$ cat config.mk
export PLATFORM = ihp-sg13g2
export DESIGN_NAME = program_loader_flat
export DESIGN_NICKNAME = d
export VERILOG_FILES = /design/src/rtl/program_loader_pkg.sv /design/src/rtl/program_loader_if.sv /design/src/rtl/byte_assembler.sv /design/src/rtl/program_loader.sv /design/src/flat_wrapper.sv
export SDC_FILE = /design/constraint.sdc
export NUM_CORES = 1
export LEC_CHECK = 0
export BUFFER_PORTS_ARGS = -buffer_cell sg13g2_buf_2
export CORE_MARGIN = 18
export CORE_UTILIZATION = 25
export DETAILED_ROUTE_END_ITERATION = 10
export PLACE_DENSITY_LB_ADDON = 0.3
export SETUP_SLACK_MARGIN = 0.4
export SLEW_MARGIN = 30
export SYNTH_ARGS = -nofsm -noshare
export SYNTH_HDL_FRONTEND = slang
export SYNTH_SLANG_ARGS = --single-unit
$ cat constraint.sdc
create_clock -name clk -period 7.8 [get_ports clk]
set_input_delay 0 -clock clk [delete_from_list [all_inputs] [get_ports clk]]
set_output_delay 0 -clock clk [all_outputs]
set_load 0.05 [all_outputs]
$ cat src/rtl/program_loader_pkg.sv
// Shared constants and FSM encoding for the host program loader.
// Imported by the loader top and its byte assembler.
package loader_pkg;

  localparam logic [7:0] OP_I = 8'h49;
  localparam logic [7:0] OP_D = 8'h44;
  localparam logic [7:0] OP_G = 8'h47;

  localparam int BYTES_PER_WORD = 4;
  localparam int ADDR_BYTES     = 4;
  localparam int LEN_BYTES      = 2;

  typedef enum logic [2:0] {
    S_IDLE,
    S_ADDR,
    S_LEN,
    S_DATA,
    S_GO
  } state_t;

  function automatic logic is_load_op(
    input logic [7:0] b
  );
    return (b == OP_I) || (b == OP_D);
  endfunction

endpackage

$ cat src/rtl/program_loader_if.sv
// Host byte stream in, cache write ports and control out.
// master = host/processor side, slave = loader side.
interface program_loader_if;

  logic        in_valid;
  logic [7:0]  in_data;
  logic        in_ready;
  logic [31:0] IData_out;
  logic [31:0] IAddr_out;
  logic        icache_we;
  logic [31:0] DData_out;
  logic [31:0] DAddr_out;
  logic        dcache_we;
  logic        start;
  logic        busy;
  logic        err;

  modport master (
    output in_valid, in_data,
    input  in_ready,
    input  IData_out, IAddr_out, icache_we,
    input  DData_out, DAddr_out, dcache_we,
    input  start, busy, err
  );

  modport slave (
    input  in_valid, in_data,
    output in_ready,
    output IData_out, IAddr_out, icache_we,
    output DData_out, DAddr_out, dcache_we,
    output start, busy, err
  );

endinterface

$ cat src/rtl/byte_assembler.sv
// MSB-first byte-to-word assembly with a 2-bit byte index.
// word/last present the completed word combinationally on byte 3.
module byte_assembler
  import loader_pkg::*;
(
  input  logic        clk,
  input  logic        rst,
  input  logic        en,
  input  logic [7:0]  din,
  output logic [31:0] word,
  output logic        last
);

  logic [23:0] sh;
  logic [1:0]  idx;

  assign word = {sh, din};
  assign last = (idx == 2'(BYTES_PER_WORD - 1));

  always_ff @(posedge clk or posedge rst) begin
    if (rst) begin
      sh  <= '0;
      idx <= '0;
    end else if (en) begin
      sh  <= word[23:0];
      idx <= idx + 2'd1;
    end
  end

endmodule

$ cat src/rtl/program_loader.sv
// Parses I/D/G packets from a host byte stream and
// writes assembled words into the instruction/data caches.
module program_loader
  import loader_pkg::*;
#(
  parameter int unsigned ADDR_STEP = 1,
  parameter int unsigned MAX_WORDS = 16'hFFFF
) (
  input  logic              clk,
  input  logic              rst,
  program_loader_if.slave   bus
);

  state_t      state;
  logic [1:0]  cnt;
  logic [31:0] addr_r;
  logic [15:0] len_r;
  logic [15:0] left;
  logic        sel_d;
  logic        acc;
  logic [15:0] len_full;
  logic [31:0] asm_word;
  logic        asm_last;

  assign bus.in_ready = ~rst & (state != S_GO);
  assign bus.busy     = (state != S_IDLE);
  assign acc          = bus.in_valid & bus.in_ready;
  assign len_full     = {len_r[7:0], bus.in_data};

  byte_assembler u_asm (
    .clk  (clk),
    .rst  (rst),
    .en   (acc && (state == S_DATA)),
    .din  (bus.in_data),
    .word (asm_word),
    .last (asm_last)
  );

  always_ff @(posedge clk or posedge rst) begin
    if (rst) begin
      state         <= S_IDLE;
      cnt           <= '0;
      addr_r        <= '0;
      len_r         <= '0;
      left          <= '0;
      sel_d         <= 1'b0;
      bus.IData_out <= '0;
      bus.IAddr_out <= '0;
      bus.icache_we <= 1'b0;
      bus.DData_out <= '0;
      bus.DAddr_out <= '0;
      bus.dcache_we <= 1'b0;
      bus.start     <= 1'b0;
      bus.err       <= 1'b0;
    end else begin
      bus.icache_we <= 1'b0;
      bus.dcache_we <= 1'b0;
      bus.start     <= 1'b0;
      unique case (state)
        S_IDLE: begin
          if (acc) begin
            unique case (1'b1)
              is_load_op(bus.in_data): begin
                sel_d   <= (bus.in_data == OP_D);
                bus.err <= 1'b0;
                cnt     <= '0;
                state   <= S_ADDR;
              end
              (bus.in_data == OP_G): begin
                bus.err   <= 1'b0;
                bus.start <= 1'b1;
                state     <= S_GO;
              end
              default: bus.err <= 1'b1;
            endcase
          end
        end
        S_ADDR: begin
          if (acc) begin
            addr_r <= {addr_r[23:0], bus.in_data};
            cnt    <= cnt + 2'd1;
            if (cnt == 2'(ADDR_BYTES - 1)) begin
              cnt   <= '0;
              state <= S_LEN;
            end
          end
        end
        S_LEN: begin
          if (acc) begin
            len_r <= len_full;
            cnt   <= cnt + 2'd1;
            if (cnt == 2'(LEN_BYTES - 1)) begin
              cnt  <= '0;
              left <= len_full;
              // oversize counts are rejected before any data byte
              if (len_full == '0) begin
                state <= S_IDLE;
              end else if (32'(len_full) > MAX_WORDS) begin
                bus.err <= 1'b1;
                state   <= S_IDLE;
              end else begin
                state <= S_DATA;
              end
            end
          end
        end
        S_DATA: begin
          if (acc && asm_last) begin
            if (sel_d) begin
              bus.DData_out <= asm_word;
              bus.DAddr_out <= addr_r;
              bus.dcache_we <= 1'b1;
            end else begin
              bus.IData_out <= asm_word;
              bus.IAddr_out <= addr_r;
              bus.icache_we <= 1'b1;
            end
            addr_r <= addr_r + 32'(ADDR_STEP);
            left   <= left - 16'd1;
            if (left == 16'd1) state <= S_IDLE;
          end
        end
        S_GO:    state <= S_IDLE;
        default: state <= S_IDLE;
      endcase
    end
  end

endmodule
$ cat src/flat_wrapper.sv
// flat-port wrapper written by rule: the top's interface ports become plain ports
module program_loader_flat import loader_pkg::*;
#(
  parameter int unsigned ADDR_STEP = 1,
  parameter int unsigned MAX_WORDS = 16'hFFFF
)
  (clk, rst, bus_in_valid, bus_in_data, bus_in_ready, bus_IData_out, bus_IAddr_out, bus_icache_we, bus_DData_out, bus_DAddr_out, bus_dcache_we, bus_start, bus_busy, bus_err);
  program_loader_if bus_i ();
  input  logic clk;
  input  logic rst;
  input wire logic [$bits(bus_i.in_valid)-1:0] bus_in_valid;
  input wire logic [$bits(bus_i.in_data)-1:0] bus_in_data;
  output wire logic [$bits(bus_i.in_ready)-1:0] bus_in_ready;
  output wire logic [$bits(bus_i.IData_out)-1:0] bus_IData_out;
  output wire logic [$bits(bus_i.IAddr_out)-1:0] bus_IAddr_out;
  output wire logic [$bits(bus_i.icache_we)-1:0] bus_icache_we;
  output wire logic [$bits(bus_i.DData_out)-1:0] bus_DData_out;
  output wire logic [$bits(bus_i.DAddr_out)-1:0] bus_DAddr_out;
  output wire logic [$bits(bus_i.dcache_we)-1:0] bus_dcache_we;
  output wire logic [$bits(bus_i.start)-1:0] bus_start;
  output wire logic [$bits(bus_i.busy)-1:0] bus_busy;
  output wire logic [$bits(bus_i.err)-1:0] bus_err;
  assign bus_i.in_valid = bus_in_valid;
  assign bus_i.in_data = bus_in_data;
  assign bus_in_ready = bus_i.in_ready;
  assign bus_IData_out = bus_i.IData_out;
  assign bus_IAddr_out = bus_i.IAddr_out;
  assign bus_icache_we = bus_i.icache_we;
  assign bus_DData_out = bus_i.DData_out;
  assign bus_DAddr_out = bus_i.DAddr_out;
  assign bus_dcache_we = bus_i.dcache_we;
  assign bus_start = bus_i.start;
  assign bus_busy = bus_i.busy;
  assign bus_err = bus_i.err;
  program_loader #(.ADDR_STEP(ADDR_STEP), .MAX_WORDS(MAX_WORDS)) u_core (.clk(clk), .rst(rst), .bus(bus_i));
endmodule
-- After elaboration in Yosys (flattened, before gate mapping)
Index checks and enable logic that the tools add are counted.
- input bits: 11
- flip-flop bits (word level): 220
- word-level logic and storage cells: 97
- output and inout port bits: 134
- multiplexer cells: 34
- eq/ne operators: 20
- reductions and logical operators: 19
- add/subtract/negate cells: 4
- bitwise operators: 4
- operators with widths (cell ; number):
    2-to-1 mux 32 bit ; 2
    one-hot mux 32 bit (2 select lines) ; 1
    2-to-1 mux 16 bit ; 3
    adder 32 x 1 -> 32 bit, second input constant ; 1
    one-hot mux 16 bit (2 select lines) ; 1
    == test 8 x 7 -> 1 bit, second input constant ; 3
    2-to-1 mux 3 bit ; 7
    == test 16 x 1 -> 1 bit, second input constant ; 1
    logical NOT 16 bit ; 1
    subtractor 16 x 1 -> 16 bit, second input constant ; 1
    2-to-1 mux 2 bit ; 7
    != test 2 x 1 -> 1 bit, second input constant ; 6
    one-hot mux 3 bit (4 select lines) ; 1
    AND reduction 3 bit ; 4
    2-to-1 mux 1 bit ; 10
    AND reduction 8 bit ; 1
    == test 3 x 2 -> 1 bit, second input constant ; 2
    one-hot mux 2 bit (3 select lines) ; 1
    one-hot mux 3 bit (2 select lines) ; 1
    nonzero test 3 bit ; 2
    AND reduction 5 bit ; 1
    adder 2 x 1 -> 2 bit, second input constant ; 2
    == test 2 bit, second input constant ; 2
    != test 2 bit, second input constant ; 2
    13 further kinds ; 18

-- Longest topological paths before layout
Gate-level depths: netlist (run 1).
- depth after elaboration: 6
- gate-level depth with buffers: 12
- mapped depth without buffers: 7

-- Modules after synthesis
Synthesis (run 1) repeated with hierarchy kept, for this count alone.
- cell total of the unflattened synthesis: 860
- area, all modules: 18587.9 um^2
- modules (own cells, without submodules) (module ; times used ; area an instance (um^2) ; sequential area each (um^2) ; cells each):
    program_loader ; 1 ; 16624.7 ; 9503.8 ; 794
    byte_assembler ; 1 ; 1963.2 ; 1273.7 ; 66

-- Worst setup path before layout (run 1)
No wires, ideal clock.
- path type: register -> register
- from: register u_core.state[0]
- to: register u_core.bus.DAddr_out[0] (netlist name)
- arrival time: 1243 ps
- buffers on the path: 7
- library setup time: 123 ps
- slack: 6433 ps
- cell stages (with the launch flop): 13
- clock period less this slack: 1367 ps
- cells stage by stage: dfrbpq_1 -> buf_8 -> nand3b_1 -> buf_4 -> nor2_2 -> buf_8 -> and2_1 -> buf_8 -> and2_1 -> buf_4 -> buf_16 -> buf_16 -> mux2_1
- longest elaborated chain between the ends: 5
- elaborated cells on any way between the ends: 6
- those cells by class: eq/ne: 2; bitwise: 2; reduce/logical: 2
- ends and longest elaborated chain (item ; RTL line ; source):
    from (decl) ; program_loader.sv:14 ; state_t state;
    from (signal assigned) ; program_loader.sv:41 ; state <= S_IDLE;
    from (signal assigned) ; program_loader.sv:67 ; state <= S_ADDR;
    from (signal assigned) ; program_loader.sv:72 ; state <= S_GO;
    != test 3 bit ; program_loader.sv:25 ; assign bus.in_ready = ~rst & (state != S_GO);
    bitwise AND 1 bit ; program_loader.sv:25 ;
    bitwise AND 1 bit ; program_loader.sv:27 ; assign acc = bus.in_valid & bus.in_ready;
    logical AND 1 bit ; program_loader.sv:108 ; if (acc && asm_last) begin
    AND reduction 3 bit (no line) (*) ; - ;
Mark *: on every way between the ends. The rest lies on a longest branch, timed or not.
A chain may end at the register's enable or synchronous reset.

-- Worst setup path in the final report (run 1)
- from: register u_core.state[1]
- to: register u_core.bus.IAddr_out[4] (netlist name)
- longest elaborated chain between the ends: 5
- elaborated cells on any way between the ends: 6
- those cells by class: eq/ne: 2; bitwise: 2; reduce/logical: 2
- ends and longest elaborated chain (item ; RTL line):
    != test 3 bit ; program_loader.sv:25
    bitwise AND 1 bit ; program_loader.sv:25
    bitwise AND 1 bit ; program_loader.sv:27
    logical AND 1 bit ; program_loader.sv:108
    AND reduction 3 bit (no line) (*) ; -
Marked as above.

==> reports/qor.tcl, run 1 <==
set qor(placed_cell_area_um2) 19600
set qor(synthToLayoutAreaGrowth_pct) 13.4
set qor(via_count) 7125
set qor(dominant_combinational_cell_family_by_area_after_synthesis) {multiplexers}
set qor(cts_tree) {done}
set qor(setup_repair_after_global_routing_missed_its_margin) {false}
set qor(design.die.area_um2) 95300
set qor(regToRegSetupSlack_ps) 5540
set qor(setup_ws_ps) 5540
set qor(number_of_warning_messages_in_the_yosys_log) 1
set qor(syn_area_per_cell_um2) 21.2
set qor(max_slew_margin_vs_limit_pct) 68.8
set qor(cell_variety_after_synth) 32
set qor(pwr_density_cell_nw_per_um2) 157
set qor(clkLatencyLatePin_ps) 310
set qor(timing.critical_path.arrival_ps) 2450
set qor(die_height_um) 309
set qor(hold_viol) 0
set qor(drv_fanout) 0
set qor(timing.hold.worst_path_depth) 4
set qor(total_clock_buffers_created_by_cts) 33
set qor(first_iter_violations) 350
set qor(numPortBuffers) 144
set qor(min_period_ps) 2260
set qor(drt_wl_total_mm) 38.9
set qor(timing.hold.ws_ps) 41.7
set qor(multiplexer_share_of_the_synthesized_area_pct) 16.0
set qor(vdd.ir_drop.worst_mv) 1.68
set qor(clkPwrFrac_pct) 27.1
set qor(final_layout_size_suffix_gt1_share_pct) 17.1
set qor(worstPathCellList) {buf_1 -> nor2b_1 -> nand4_1 -> nor2_1 -> buf_1 -> buf_1 -> buf_1 -> mux2_1}
set qor(static-leakage-power_nw) 3370
set qor(gr-usage-all-layers_pct) 5.31
set qor(maxClockFrequency_mhz) 442
set qor(viasPerCell) 6.65
set qor(vias_in_the_first_global_route) 7670
set qor(critical_path_s_most_frequent_cell) {sg13g2_buf_1}
set qor(dp_hpwl_mm) 29.7
set qor(clock_tree.root_cell) {sg13g2_buf_8}
set qor(start_util_pct) 25.4
set qor(gp_congestion) 0.470
set qor(total_power_w) 0.00330
set qor(antenna_found_initial) 0
set qor(setup_viol) 0
set qor(ys_seq_area_share_pct) 58.0
set qor(core_area_um2) 73000
set qor(final_stage_net_count) 1084
set qor(worst_ep_required_time_ps) 7980
set qor(post_cts.resized_instances) 0
set qor(worst_clock_skew_ps) 15.8
set qor(io_pins) 145
set qor(slew_violations) 0
set qor(critPathCaptureType) {flop}
set qor(cts_post_setup_buffers_inserted) 0
set qor(maximum_number_of_pins_on_one_net_before_global_route_repair) 9
set qor(timing.critical_path.slowest_cell_delay_ps) 410
set qor(seq_power_share_pct) 56.3
set qor(routed_wire_length_per_instance_um) 36.3
set qor(die_x_um) 309
set qor(critPathLaunchType) {flop}
set qor(critical_path.slowest_cell) {sg13g2_nor2_1}
set qor(worst_r2r_path_depth) 8
set qor(multi_input_area_um2) 6590
set qor(worstReg2RegEnd) {u_core.bus.IAddr_out[4]$_DFFE_PP0P_}
set qor(htree_num_levels) 2
set qor(post_synth_and_or_nand_nor_area_fraction_pct) 11.2
set qor(synthesized_net_count) 887
set qor(pwr-share-comb_pct) 16.6
set qor(status) {complete, no violations}
set qor(sink_count) 220
set qor(hold_path_endpoint) {u_core.bus.start$_DFF_PP0_}
set qor(register_area_um2) 10800
set qor(clk_transition_reported_paths_ps) 30
set qor(switching_power_w) 0.000770
set qor(nWellTaps) 0
set qor(internal-power_w) 0.00253
set qor(fillerInstances) 4789
set qor(cell_area_after_synthesis_um2) 18600
set qor(setup_tns_ps) 0
set qor(std_cell_rows) 71
set qor(post_synth_xor_area_fraction_pct) 0.156
set qor(critical_path_type) {flop to flop}
set qor(drtPass1Iterations) 4
set qor(worst_pin_slew_ps) 782
set qor(insertedDiodeCount) 0
set qor(postSynthCellCount) 876
set qor(grt_overflow_total) 0
set qor(ys_seq_elements) 220
set qor(post_route_ant_nets) 0
set qor(min_period_over_period_pct) 29.0
set qor(p_sw_share_pct) 23.3
set qor(final_design_area_no_fill_um2) 21100
set qor(area_fraction_in_compound_gates_after_synthesis_pct) 8.06
set qor(dpl_worst_slack_ps) 5490
set qor(max-cap-violations) 0
set qor(clockBufferDepth) 3
set qor(hold_path_startpoint) {bus_in_data[0]}
set qor(post-route-drc-count) 0
set qor(cts.hold.buffers_added) 7
set qor(r2r-start) {u_core.state[1]$_DFFE_PP0P_}
set qor(holdCritPathClass) {input port to flop}
set qor(wire_length_of_the_first_global_routing_pass_mm) 58.4
set qor(crit_path_max_fanout) 8
kinds of logic after synthesis:
family / Yosys count
AOI/OAI and AO/OA: 152
xor gates and xnor gates: 2
buffers and inverters: 119
DFF: 220
muxes: 164
and+or+nand+nor: 219
registers in the layout, indices dropped and copies added (netlist names):
| signal | flops |
|---|---|
| u_core.left | 16 |
| u_core.cnt | 2 |
| u_core.bus.err | 1 |
| u_core.u_asm.sh | 24 |
| u_core.sel_d | 1 |
| u_core.bus.DData_out | 32 |
| u_core.bus.IData_out | 32 |
| u_core.state | 3 |
| u_core.bus.icache_we | 1 |
| u_core.bus.dcache_we | 1 |
| u_core.addr_r | 32 |
| u_core.len_r | 8 |
| u_core.bus.start | 1 |
| u_core.bus.IAddr_out | 32 |
| u_core.u_asm.idx | 2 |
| u_core.bus.DAddr_out | 32 |
metrics by stage:
stage               std cells  utilization [%]
floorplan                 876                -
global placement         1031             26.8
detailed placement       1031             26.8
CTS                      1072             28.9
global route             1072             28.9
finish                   1072             28.9
worst max path at each step:
| stage | startpoint | end | slack [ps] |
|---|---|---|---|
| after floorplan | rst | u_core.addr_r[0]$_DFFE_PP0P_ | 3870 |
| after CTS | u_core.state[1]$_DFFE_PP0P_ | u_core.bus.IData_out[23]$_DFFE_PP0P_ | 5490 |
| final | u_core.state[1]$_DFFE_PP0P_ | u_core.bus.IAddr_out[4]$_DFFE_PP0P_ | 5540 |
| after global routing | u_core.state[1]$_DFFE_PP0P_ | u_core.bus.IData_out[30]$_DFFE_PP0P_ | 5290 |
| after detailed placement | u_core.state[1]$_DFFE_PP0P_ | u_core.bus.IData_out[30]$_DFFE_PP0P_ | 5490 |
| after global placement | u_core.state[1]$_DFFE_PP0P_ | u_core.bus.IAddr_out[4]$_DFFE_PP0P_ | 5600 |
critical path, delay by kind of cell (launching register included):
family | cells | cell delay [ps]
buf+inv | 4 | 920
simple gates | 3 | 810
mux | 1 | 210
flops | 1 | 180
final cells by class:
cell class	count	area share [%]
timing repair buffer	253	10.3
sequential	220	51.1
multi-input combinational	537	31.3
clock buffer	33	6.58
inverter	28	0.723
clock inverter	1	0.0516
routing by layer:
layer | GRT usage, % | vias to the layer above | wire length, µm
Metal4 | 0 | 0 | 802
Metal3 | 9.05 | 133 | 18500
Metal2 | 12.5 | 3320 | 19600
Metal5 | 0 | - | 0
Metal1 | - | 3672 | -
power groups by stage:
stage                     clock [W]  sequential [W]  combinational (W)
after detailed placement          0         0.00188           0.000555
after CTS                  0.000910         0.00187           0.000557
after global placement            0         0.00188           0.000551
after global routing       0.000948         0.00188           0.000588
after floorplan                   0         0.00205           0.000226
final                      0.000896         0.00186           0.000547
synth_stat cells:
library cell     instances  share of area [%]
sg13g2_dfrbpq_1        220                 58
sg13g2_nand2_1          28                1.1
sg13g2_a21o_1            8               0.55
sg13g2_a22oi_1          23                1.3
sg13g2_nor2_1           32                1.2
sg13g2_nor2b_2           1              0.068
sg13g2_nor3_1           26                1.3
sg13g2_nor4_1           12               0.70
sg13g2_nor2_2            2               0.12
sg13g2_buf_1            42                1.6
sg13g2_a221oi_1          9               0.70
sg13g2_mux2_1          164                 16
sg13g2_buf_8             4               0.51
sg13g2_a21oi_1          38                1.9
sg13g2_and3_1            8               0.55
sg13g2_nor4_2            2               0.23
sg13g2_or2_1             7               0.34
sg13g2_o21ai_1          74                3.6
sg13g2_or4_1             6               0.47
sg13g2_xnor2_1           1              0.078
sg13g2_nand3_1          18               0.88
sg13g2_and4_1            8               0.62
sg13g2_nand2b_1         13               0.63
sg13g2_nand3b_1          5               0.34
sg13g2_buf_16            6                1.5
sg13g2_buf_4             7               0.55
sg13g2_nor2b_1           9               0.44
sg13g2_xor2_1            1              0.078
sg13g2_buf_2            32                1.6
sg13g2_and2_1           25                1.2
sg13g2_nand4_1          17                1.0
sg13g2_inv_1            28               0.82
layout by cell type (no fill, tap or decap), types with 6 or more instances in the layout:
cell / n
sg13g2_buf_16: 28
sg13g2_a21o_1: 8
sg13g2_nor4_1: 12
sg13g2_nand3_1: 18
sg13g2_a22oi_1: 23
sg13g2_a21oi_1: 38
sg13g2_nand2b_1: 13
sg13g2_o21ai_1: 74
sg13g2_dlygate4sd3_1: 7
sg13g2_nor2b_1: 9
sg13g2_dfrbpq_1: 220
sg13g2_and4_1: 8
sg13g2_or2_1: 7
sg13g2_buf_2: 144
sg13g2_inv_1: 28
sg13g2_a221oi_1: 9
sg13g2_nand4_1: 17
sg13g2_and2_1: 25
sg13g2_nor2_1: 32
sg13g2_mux2_1: 164
sg13g2_nor3_1: 26
sg13g2_buf_1: 102
sg13g2_or4_1: 6
sg13g2_nand2_1: 28
sg13g2_and3_1: 8
No activity file was read; power rests on OpenSTA's default activity.
==> inputs of run 2 (changes only) <==
- clock period: 7.8 -> 2.25 ns (I/O delays scaled with it)
==> reports/qor.tcl, run 2 (synthesis results as in run 1) <==
set qor(status) {complete, no violations} ;# unchanged
set qor(setup_repair_after_global_routing_missed_its_margin) {false} ;# unchanged
set qor(critPathCaptureType) {flop} ;# unchanged
set qor(drt_wl_total_mm) 39.4 ;# was 38.9 mm
set qor(clockBufferDepth) 3 ;# unchanged
set qor(critical_path_type) {flop to flop} ;# unchanged
set qor(die_x_um) 309 ;# unchanged
set qor(cts_tree) {done} ;# unchanged
set qor(start_util_pct) 25.4 ;# unchanged
set qor(first_iter_violations) 353 ;# was 350
set qor(max_slew_margin_vs_limit_pct) 81.2 ;# was 68.8%
set qor(slew_violations) 0 ;# unchanged
set qor(post-route-drc-count) 0 ;# unchanged
set qor(min_period_over_period_pct) 73.8 ;# was 29.0%
set qor(gr-usage-all-layers_pct) 5.36 ;# was 5.31%
set qor(htree_num_levels) 2 ;# unchanged
set qor(worst_ep_required_time_ps) 2430 ;# was 7980 ps
set qor(top_library_cells_by_usage_in_the_layout_fill_and_taps_aside) {220 x sg13g2_dfrbpq_1, 164 x sg13g2_mux2_1, 151 x sg13g2_buf_2, 104 x sg13g2_buf_1, 74 x sg13g2_o21ai_1} ;# was 220 x sg13g2_dfrbpq_1, 164 x sg13g2_mux2_1, 144 x sg13g2_buf_2, 102 x sg13g2_buf_1, 74 x sg13g2_o21ai_1
set qor(io_pins) 145 ;# unchanged
set qor(dp_hpwl_mm) 29.8 ;# was 29.7 mm
set qor(setup_viol) 0 ;# unchanged
set qor(grt_overflow_total) 0 ;# unchanged
set qor(register_area_um2) 10800 ;# unchanged
set qor(total_power_w) 0.0115 ;# was 0.00330 W
set qor(critPathLaunchType) {flop} ;# unchanged
set qor(viasPerCell) 6.64 ;# was 6.65
set qor(clk_transition_reported_paths_ps) 30 ;# about the same
set qor(via_count) 7187 ;# was 7125
set qor(antenna_found_initial) 0 ;# unchanged
set qor(crit_path_max_fanout) 8 ;# unchanged
set qor(drv_fanout) 0 ;# unchanged
set qor(pwr_density_cell_nw_per_um2) 541 ;# was 157 nW/µm²
set qor(post_route_ant_nets) 0 ;# unchanged
set qor(multi_input_area_um2) 6590 ;# about the same
set qor(numPortBuffers) 144 ;# unchanged
set qor(gp_congestion) 0.475 ;# was 0.470
set qor(final_stage_net_count) 1095 ;# was 1084
set qor(min_period_ps) 1660 ;# was 2260 ps
set qor(nWellTaps) 0 ;# unchanged
set qor(final_layout_size_suffix_gt1_share_pct) 17.7 ;# was 17.1%
set qor(routed_wire_length_per_instance_um) 36.4 ;# was 36.3 µm
set qor(core_area_um2) 73000 ;# unchanged
set qor(total_clock_buffers_created_by_cts) 33 ;# unchanged
set qor(static-leakage-power_nw) 3370 ;# about the same
set qor(clock_tree.root_cell) {sg13g2_buf_8} ;# unchanged
set qor(std_cell_rows) 71 ;# unchanged
set qor(maxClockFrequency_mhz) 602 ;# was 442 MHz
set qor(max-cap-violations) 0 ;# unchanged
set qor(fillerInstances) 4781 ;# was 4789
set qor(worst_pin_slew_ps) 472 ;# was 782 ps
set qor(timing.critical_path.arrival_ps) 1840 ;# was 2450 ps
set qor(setup_tns_ps) 0 ;# unchanged
set qor(holdCritPathClass) {input port to flop} ;# unchanged
set qor(layout.cells.most_common) {sg13g2_dfrbpq_1} ;# unchanged
set qor(synthToLayoutAreaGrowth_pct) 14.1 ;# was 13.4%
set qor(hold_viol) 0 ;# unchanged
set qor(vias_in_the_first_global_route) 7671 ;# was 7670
set qor(wire_length_of_the_first_global_routing_pass_mm) 58.6 ;# was 58.4 mm
set qor(final_design_area_no_fill_um2) 21200 ;# was 21100 µm²
set qor(die_height_um) 309 ;# unchanged
set qor(sink_count) 220 ;# unchanged
set qor(placed_cell_area_um2) 19600 ;# about the same
set qor(design.die.area_um2) 95300 ;# unchanged
set qor(drtPass1Iterations) 4 ;# unchanged
set qor(worst_clock_skew_ps) 14.4 ;# was 15.8 ps
set qor(insertedDiodeCount) 0 ;# unchanged
set qor(clkLatencyLatePin_ps) 320 ;# was 310 ps
set qor(vdd.ir_drop.worst_mv) 4.77 ;# was 1.68 mV
set qor(maximum_number_of_pins_on_one_net_before_global_route_repair) 9 ;# unchanged
[run 2: cell count changes in the layout (fill, tap and decap cells not counted)]
| cell | change |
|---|---|
| sg13g2_buf_2 | +7 |
| sg13g2_inv_4 | +1 |
| sg13g2_buf_1 | +2 |
| sg13g2_and2_2 | +1 |
| sg13g2_inv_1 | -1 |
| sg13g2_dlygate4sd3_1 | +2 |
| sg13g2_and2_1 | -1 |
[run 2: worst paths after layout]
kind                                            startpoint                              endpoint  slack (ps)  cells past startpoint
setup / recovery               u_core.state[1]$_DFFE_PP0P_          u_core.addr_r[2]$_DFFE_PP0P_         590                      9
hold / removal                                bus_in_valid           u_core.state[2]$_DFFE_PP0P_          40                      4
setup reg to reg               u_core.state[1]$_DFFE_PP0P_          u_core.addr_r[2]$_DFFE_PP0P_         590                      9
hold reg to reg            u_core.u_asm.idx[1]$_DFFE_PP0P_       u_core.u_asm.idx[1]$_DFFE_PP0P_         290                      1
max in group asynchronous                              rst  u_core.bus.DAddr_out[25]$_DFFE_PP0P_        1160                      6
min in group asynchronous                              rst             u_core.cnt[1]$_DFFE_PP0P_         470                      4
[run 2: cell type report]
| class | instances | share of cell area, % |
|---|---|---|
| Clock buffer | 33 | 6.55 |
| Clock inverter | 1 | 0.0514 |
| Inverter | 28 | 0.745 |
| Multi-Input combinational cell | 537 | 31.1 |
| Sequential cell | 220 | 50.8 |
| Timing Repair Buffer | 264 | 10.7 |
[run 2: report_power, final]
group,internal (W),switching (W),total [W]
combinational,0.000690,0.00122,0.00191
sequential,0.00612,0.000336,0.00645
clock,0.00196,0.00113,0.00310
[run 2: worst max-delay path: stages (launching register included)]
cell and delay (ps):
sg13g2_dfrbpq_1 180, sg13g2_buf_1 140, sg13g2_inv_1 110, sg13g2_o21ai_1 160, sg13g2_nor2_1 210, sg13g2_buf_1 200
sg13g2_buf_1 180, sg13g2_buf_1 180, sg13g2_a21oi_1 90, sg13g2_a21oi_1 80
[run 2: through the flow]
| stage | hold WS (ps) | util [%] | instances | setup WS, ps |
|---|---|---|---|---|
| 6_report | 42.1 | 29.0 | 1083 | 589 |
| 5_1_grt | 24.3 | 29.0 | 1083 | 408 |
| 4_1_cts | 3.49 | 29.0 | 1083 | 482 |
| 3_5_place_dp | 213 | 26.9 | 1040 | 528 |
| 3_3_place_gp | 213 | 26.9 | 1040 | 526 |
| 2_1_floorplan | 121 | - | 876 | 883 |
[run 2: metal layers]
metal	wire [µm]	global-route usage (%)
Metal2	19700	12.2
Metal3	19000	9.38
Metal4	637	0.0805
Metal5	47	0
[run 2: repair_timing]
action / CTS / global route
endpoints found under the setup margin: 0 / 23
hold buffers: 9 / 0
hold endpoints to repair: 23 / 0
setup buffers: 0 / 0
resized for setup: 0 / 4
==> inputs of run 3 (changes only) <==
- clock period: 2.25 -> 1.6 ns (I/O delays scaled with it)
==> reports/qor.tcl, run 3 (synthesis results as in run 1) <==
set qor(status) {complete, no violations} ;# unchanged
set qor(drtPass1Iterations) 4 ;# unchanged
set qor(clkPwrFrac_pct) 26.4 ;# was 27.0%
set qor(hold_viol) 0 ;# unchanged
set qor(final_stage_net_count) 1205 ;# was 1095
set qor(gr-usage-all-layers_pct) 5.47 ;# was 5.36%
set qor(grt_overflow_total) 0 ;# unchanged
set qor(critPathLaunchType) {flop} ;# unchanged
set qor(viasPerCell) 6.38 ;# was 6.64
set qor(timing.critical_path.arrival_ps) 1420 ;# was 1840 ps
set qor(final_design_area_no_fill_um2) 23500 ;# was 21200 µm²
set qor(seq_power_share_pct) 55.0 ;# was 56.3%
set qor(setup_viol) 0 ;# unchanged
set qor(max_slew_margin_vs_limit_pct) 89.7 ;# was 81.2%
set qor(nWellTaps) 0 ;# unchanged
set qor(maxClockFrequency_mhz) 813 ;# was 602 MHz
set qor(register_area_um2) 10800 ;# about the same
set qor(crit_path_max_fanout) 3 ;# was 8
set qor(wire_length_of_the_first_global_routing_pass_mm) 60.4 ;# was 58.6 mm
set qor(worst_ep_required_time_ps) 1790 ;# was 2430 ps
set qor(pwr_density_cell_nw_per_um2) 701 ;# was 541 nW/µm²
set qor(maximum_number_of_pins_on_one_net_before_global_route_repair) 9 ;# unchanged
set qor(internal-power_w) 0.0126 ;# was 0.00877 W
set qor(setup_tns_ps) 0 ;# unchanged
set qor(p_sw_share_pct) 23.4 ;# about the same
set qor(critical_path_type) {flop to flop} ;# unchanged
set qor(setup_repair_after_global_routing_missed_its_margin) {true} ;# was false
set qor(worst_pin_slew_ps) 257 ;# was 472 ps
set qor(clk_transition_reported_paths_ps) 30 ;# about the same
set qor(layout.cells.most_common) {sg13g2_dfrbpq_1} ;# unchanged
set qor(slew_violations) 0 ;# unchanged
set qor(antenna_found_initial) 0 ;# unchanged
set qor(max-cap-violations) 0 ;# unchanged
set qor(clkLatencyLatePin_ps) 320 ;# about the same
set qor(drt_wl_total_mm) 41.2 ;# was 39.4 mm
set qor(worst_clock_skew_ps) 15.4 ;# was 14.4 ps
set qor(die_height_um) 309 ;# unchanged
set qor(post-route-util_pct) 32.2 ;# was 29.0%
set qor(vias_in_the_first_global_route) 8015 ;# was 7671
set qor(core_area_um2) 73000 ;# unchanged
set qor(cts_tree) {done} ;# unchanged
set qor(vdd.ir_drop.worst_mv) 11.1 ;# was 4.77 mV
set qor(critPathCaptureType) {flop} ;# unchanged
set qor(switching_power_w) 0.00386 ;# was 0.00269 W
set qor(drv_fanout) 0 ;# unchanged
set qor(dp_hpwl_mm) 30.2 ;# was 29.8 mm
set qor(static-leakage-power_nw) 3280 ;# was 3370 nW
set qor(via_count) 7611 ;# was 7187
set qor(io_pins) 145 ;# unchanged
set qor(post-route-drc-count) 0 ;# unchanged
set qor(die_x_um) 309 ;# unchanged
set qor(routed_wire_length_per_instance_um) 34.5 ;# was 36.4 µm
set qor(std_cell_rows) 71 ;# unchanged
set qor(start_util_pct) 25.4 ;# unchanged
set qor(clock_tree.root_cell) {sg13g2_buf_8} ;# unchanged
set qor(multi_input_area_um2) 6830 ;# was 6590 µm²
set qor(fillerInstances) 4637 ;# was 4781
set qor(first_iter_violations) 315 ;# was 353
set qor(numPortBuffers) 144 ;# unchanged
set qor(critical_path_s_most_frequent_cell) {sg13g2_buf_1} ;# unchanged
set qor(timing.critical_path.slowest_cell_delay_ps) 210 ;# about the same
set qor(placed_cell_area_um2) 20000 ;# was 19600 µm²
set qor(holdCritPathClass) {input port to flop} ;# unchanged
set qor(design.die.area_um2) 95300 ;# unchanged
set qor(synthToLayoutAreaGrowth_pct) 26.7 ;# was 14.1%
set qor(top_library_cells_by_usage_in_the_layout_fill_and_taps_aside) {200 x sg13g2_dfrbpq_1, 175 x sg13g2_buf_2, 164 x sg13g2_mux2_1, 129 x sg13g2_buf_1, 74 x sg13g2_o21ai_1} ;# was 220 x sg13g2_dfrbpq_1, 164 x sg13g2_mux2_1, 151 x sg13g2_buf_2, 104 x sg13g2_buf_1, 74 x sg13g2_o21ai_1
set qor(htree_num_levels) 2 ;# unchanged
set qor(post_route_ant_nets) 0 ;# unchanged
set qor(gp_congestion) 0.460 ;# was 0.475
set qor(min_period_ps) 1230 ;# was 1660 ps
set qor(clockBufferDepth) 3 ;# unchanged
set qor(pwr-share-comb_pct) 18.6 ;# was 16.7%
set qor(insertedDiodeCount) 0 ;# unchanged
set qor(final_layout_size_suffix_gt1_share_pct) 28.8 ;# was 17.7%
set qor(min_period_over_period_pct) 76.8 ;# was 73.8%
set qor(total_clock_buffers_created_by_cts) 33 ;# unchanged
set qor(sink_count) 220 ;# unchanged
set qor(worstPathCellList) {and4_2 -> nand4_1 -> buf_1 -> buf_1 -> buf_1 -> buf_1 -> o21ai_1 -> a21oi_1 -> a21oi_2} ;# was buf_1 -> inv_1 -> o21ai_1 -> nor2_1 -> buf_1 -> buf_1 -> buf_1 -> a21oi_1 -> a21oi_1
set qor(critical_path.slowest_cell) {sg13g2_and4_2} ;# was sg13g2_nor2_1
run 3: changes by cell type in the layout (fill, tap and decap cells not counted), moves of 20 or more:
cell and change:
sg13g2_dfrbpq_1 -20, sg13g2_buf_4 +20, sg13g2_buf_8 +25, sg13g2_buf_2 +24, sg13g2_buf_1 +25, sg13g2_dfrbpq_2 +20
run 3: power groups by stage:
stage	Sequential [W]	Combinational [W]	Clock (W)
floorplan	0.00990	0.00112	0
CTS	0.00908	0.00292	0.00440
detailed placement	0.00912	0.00279	0
global route	0.00917	0.00328	0.00461
finish	0.00907	0.00307	0.00435
global placement	0.00913	0.00278	0
run 3: timing repair:
| item | 4_1_cts | 5_1_grt |
|---|---|---|
| hold buffers | 7 | 0 |
| endpoints found under the setup margin | 201 | 191 |
| gates resized for setup | 106 | 108 |
| gates cloned | 0 | 0 |
| pin swaps | 24 | 49 |
| setup buffers | 39 | 42 |
| endpoints found under the hold margin | 23 | 0 |
run 3: per-layer routing:
metal / track usage (%) / wire length (µm) / up-vias
Metal5: 0 / 0 / -
Metal4: 0.00894 / 652 / 0
Metal3: 9.31 / 19300 / 115
Metal2: 12.9 / 21300 / 3579
Metal1: - / - / 3917
run 3: worst paths after layout:
check | start | endpoint | slack, ps | depth (start not counted)
min in group asynchronous | rst | u_core.bus.DAddr_out[23]$_DFFE_PP0P_ | 90 | 3
worst max register to register | u_core.addr_r[3]$_DFFE_PP0P_ | u_core.addr_r[13]$_DFFE_PP0P_ | 370 | 9
worst max-delay path | u_core.addr_r[3]$_DFFE_PP0P_ | u_core.addr_r[13]$_DFFE_PP0P_ | 370 | 9
worst min register to register | u_core.u_asm.idx[0]$_DFFE_PP0P_ | u_core.u_asm.idx[0]$_DFFE_PP0P_ | 290 | 1
worst min-delay path | bus_in_data[1] | u_core.left[1]$_DFFE_PP0P_ | 50 | 4
max in group asynchronous | rst | u_core.bus.IData_out[0]$_DFFE_PP0P_ | 990 | 5
run 3: final cells by class:
| type | instances | area share [%] |
|---|---|---|
| clock inverter | 1 | 0.0462 |
| sequential | 220 | 45.9 |
| inverter | 28 | 0.694 |
| timing repair buffer | 374 | 18.4 |
| multi-input combinational | 537 | 29.0 |
| clock buffer | 33 | 5.90 |
run 3: worst max-delay path: cells and delay by family, from the launching register on:
kind            cells  cell delay (ps)
compound gates      3              270
buf+inv             4              290
flops               1              190
simple gates        2              350
run 3: stage by stage:
stage               total power, W  worst slack, ps  hold WS (ps)  cells
finish                      0.0165              371          45.6   1193
global placement            0.0119              161           276   1071
CTS                         0.0164              359          10.0   1151
detailed placement          0.0119              108           278   1071
global route                0.0171              267          27.6   1193
floorplan                   0.0110              253           121    876
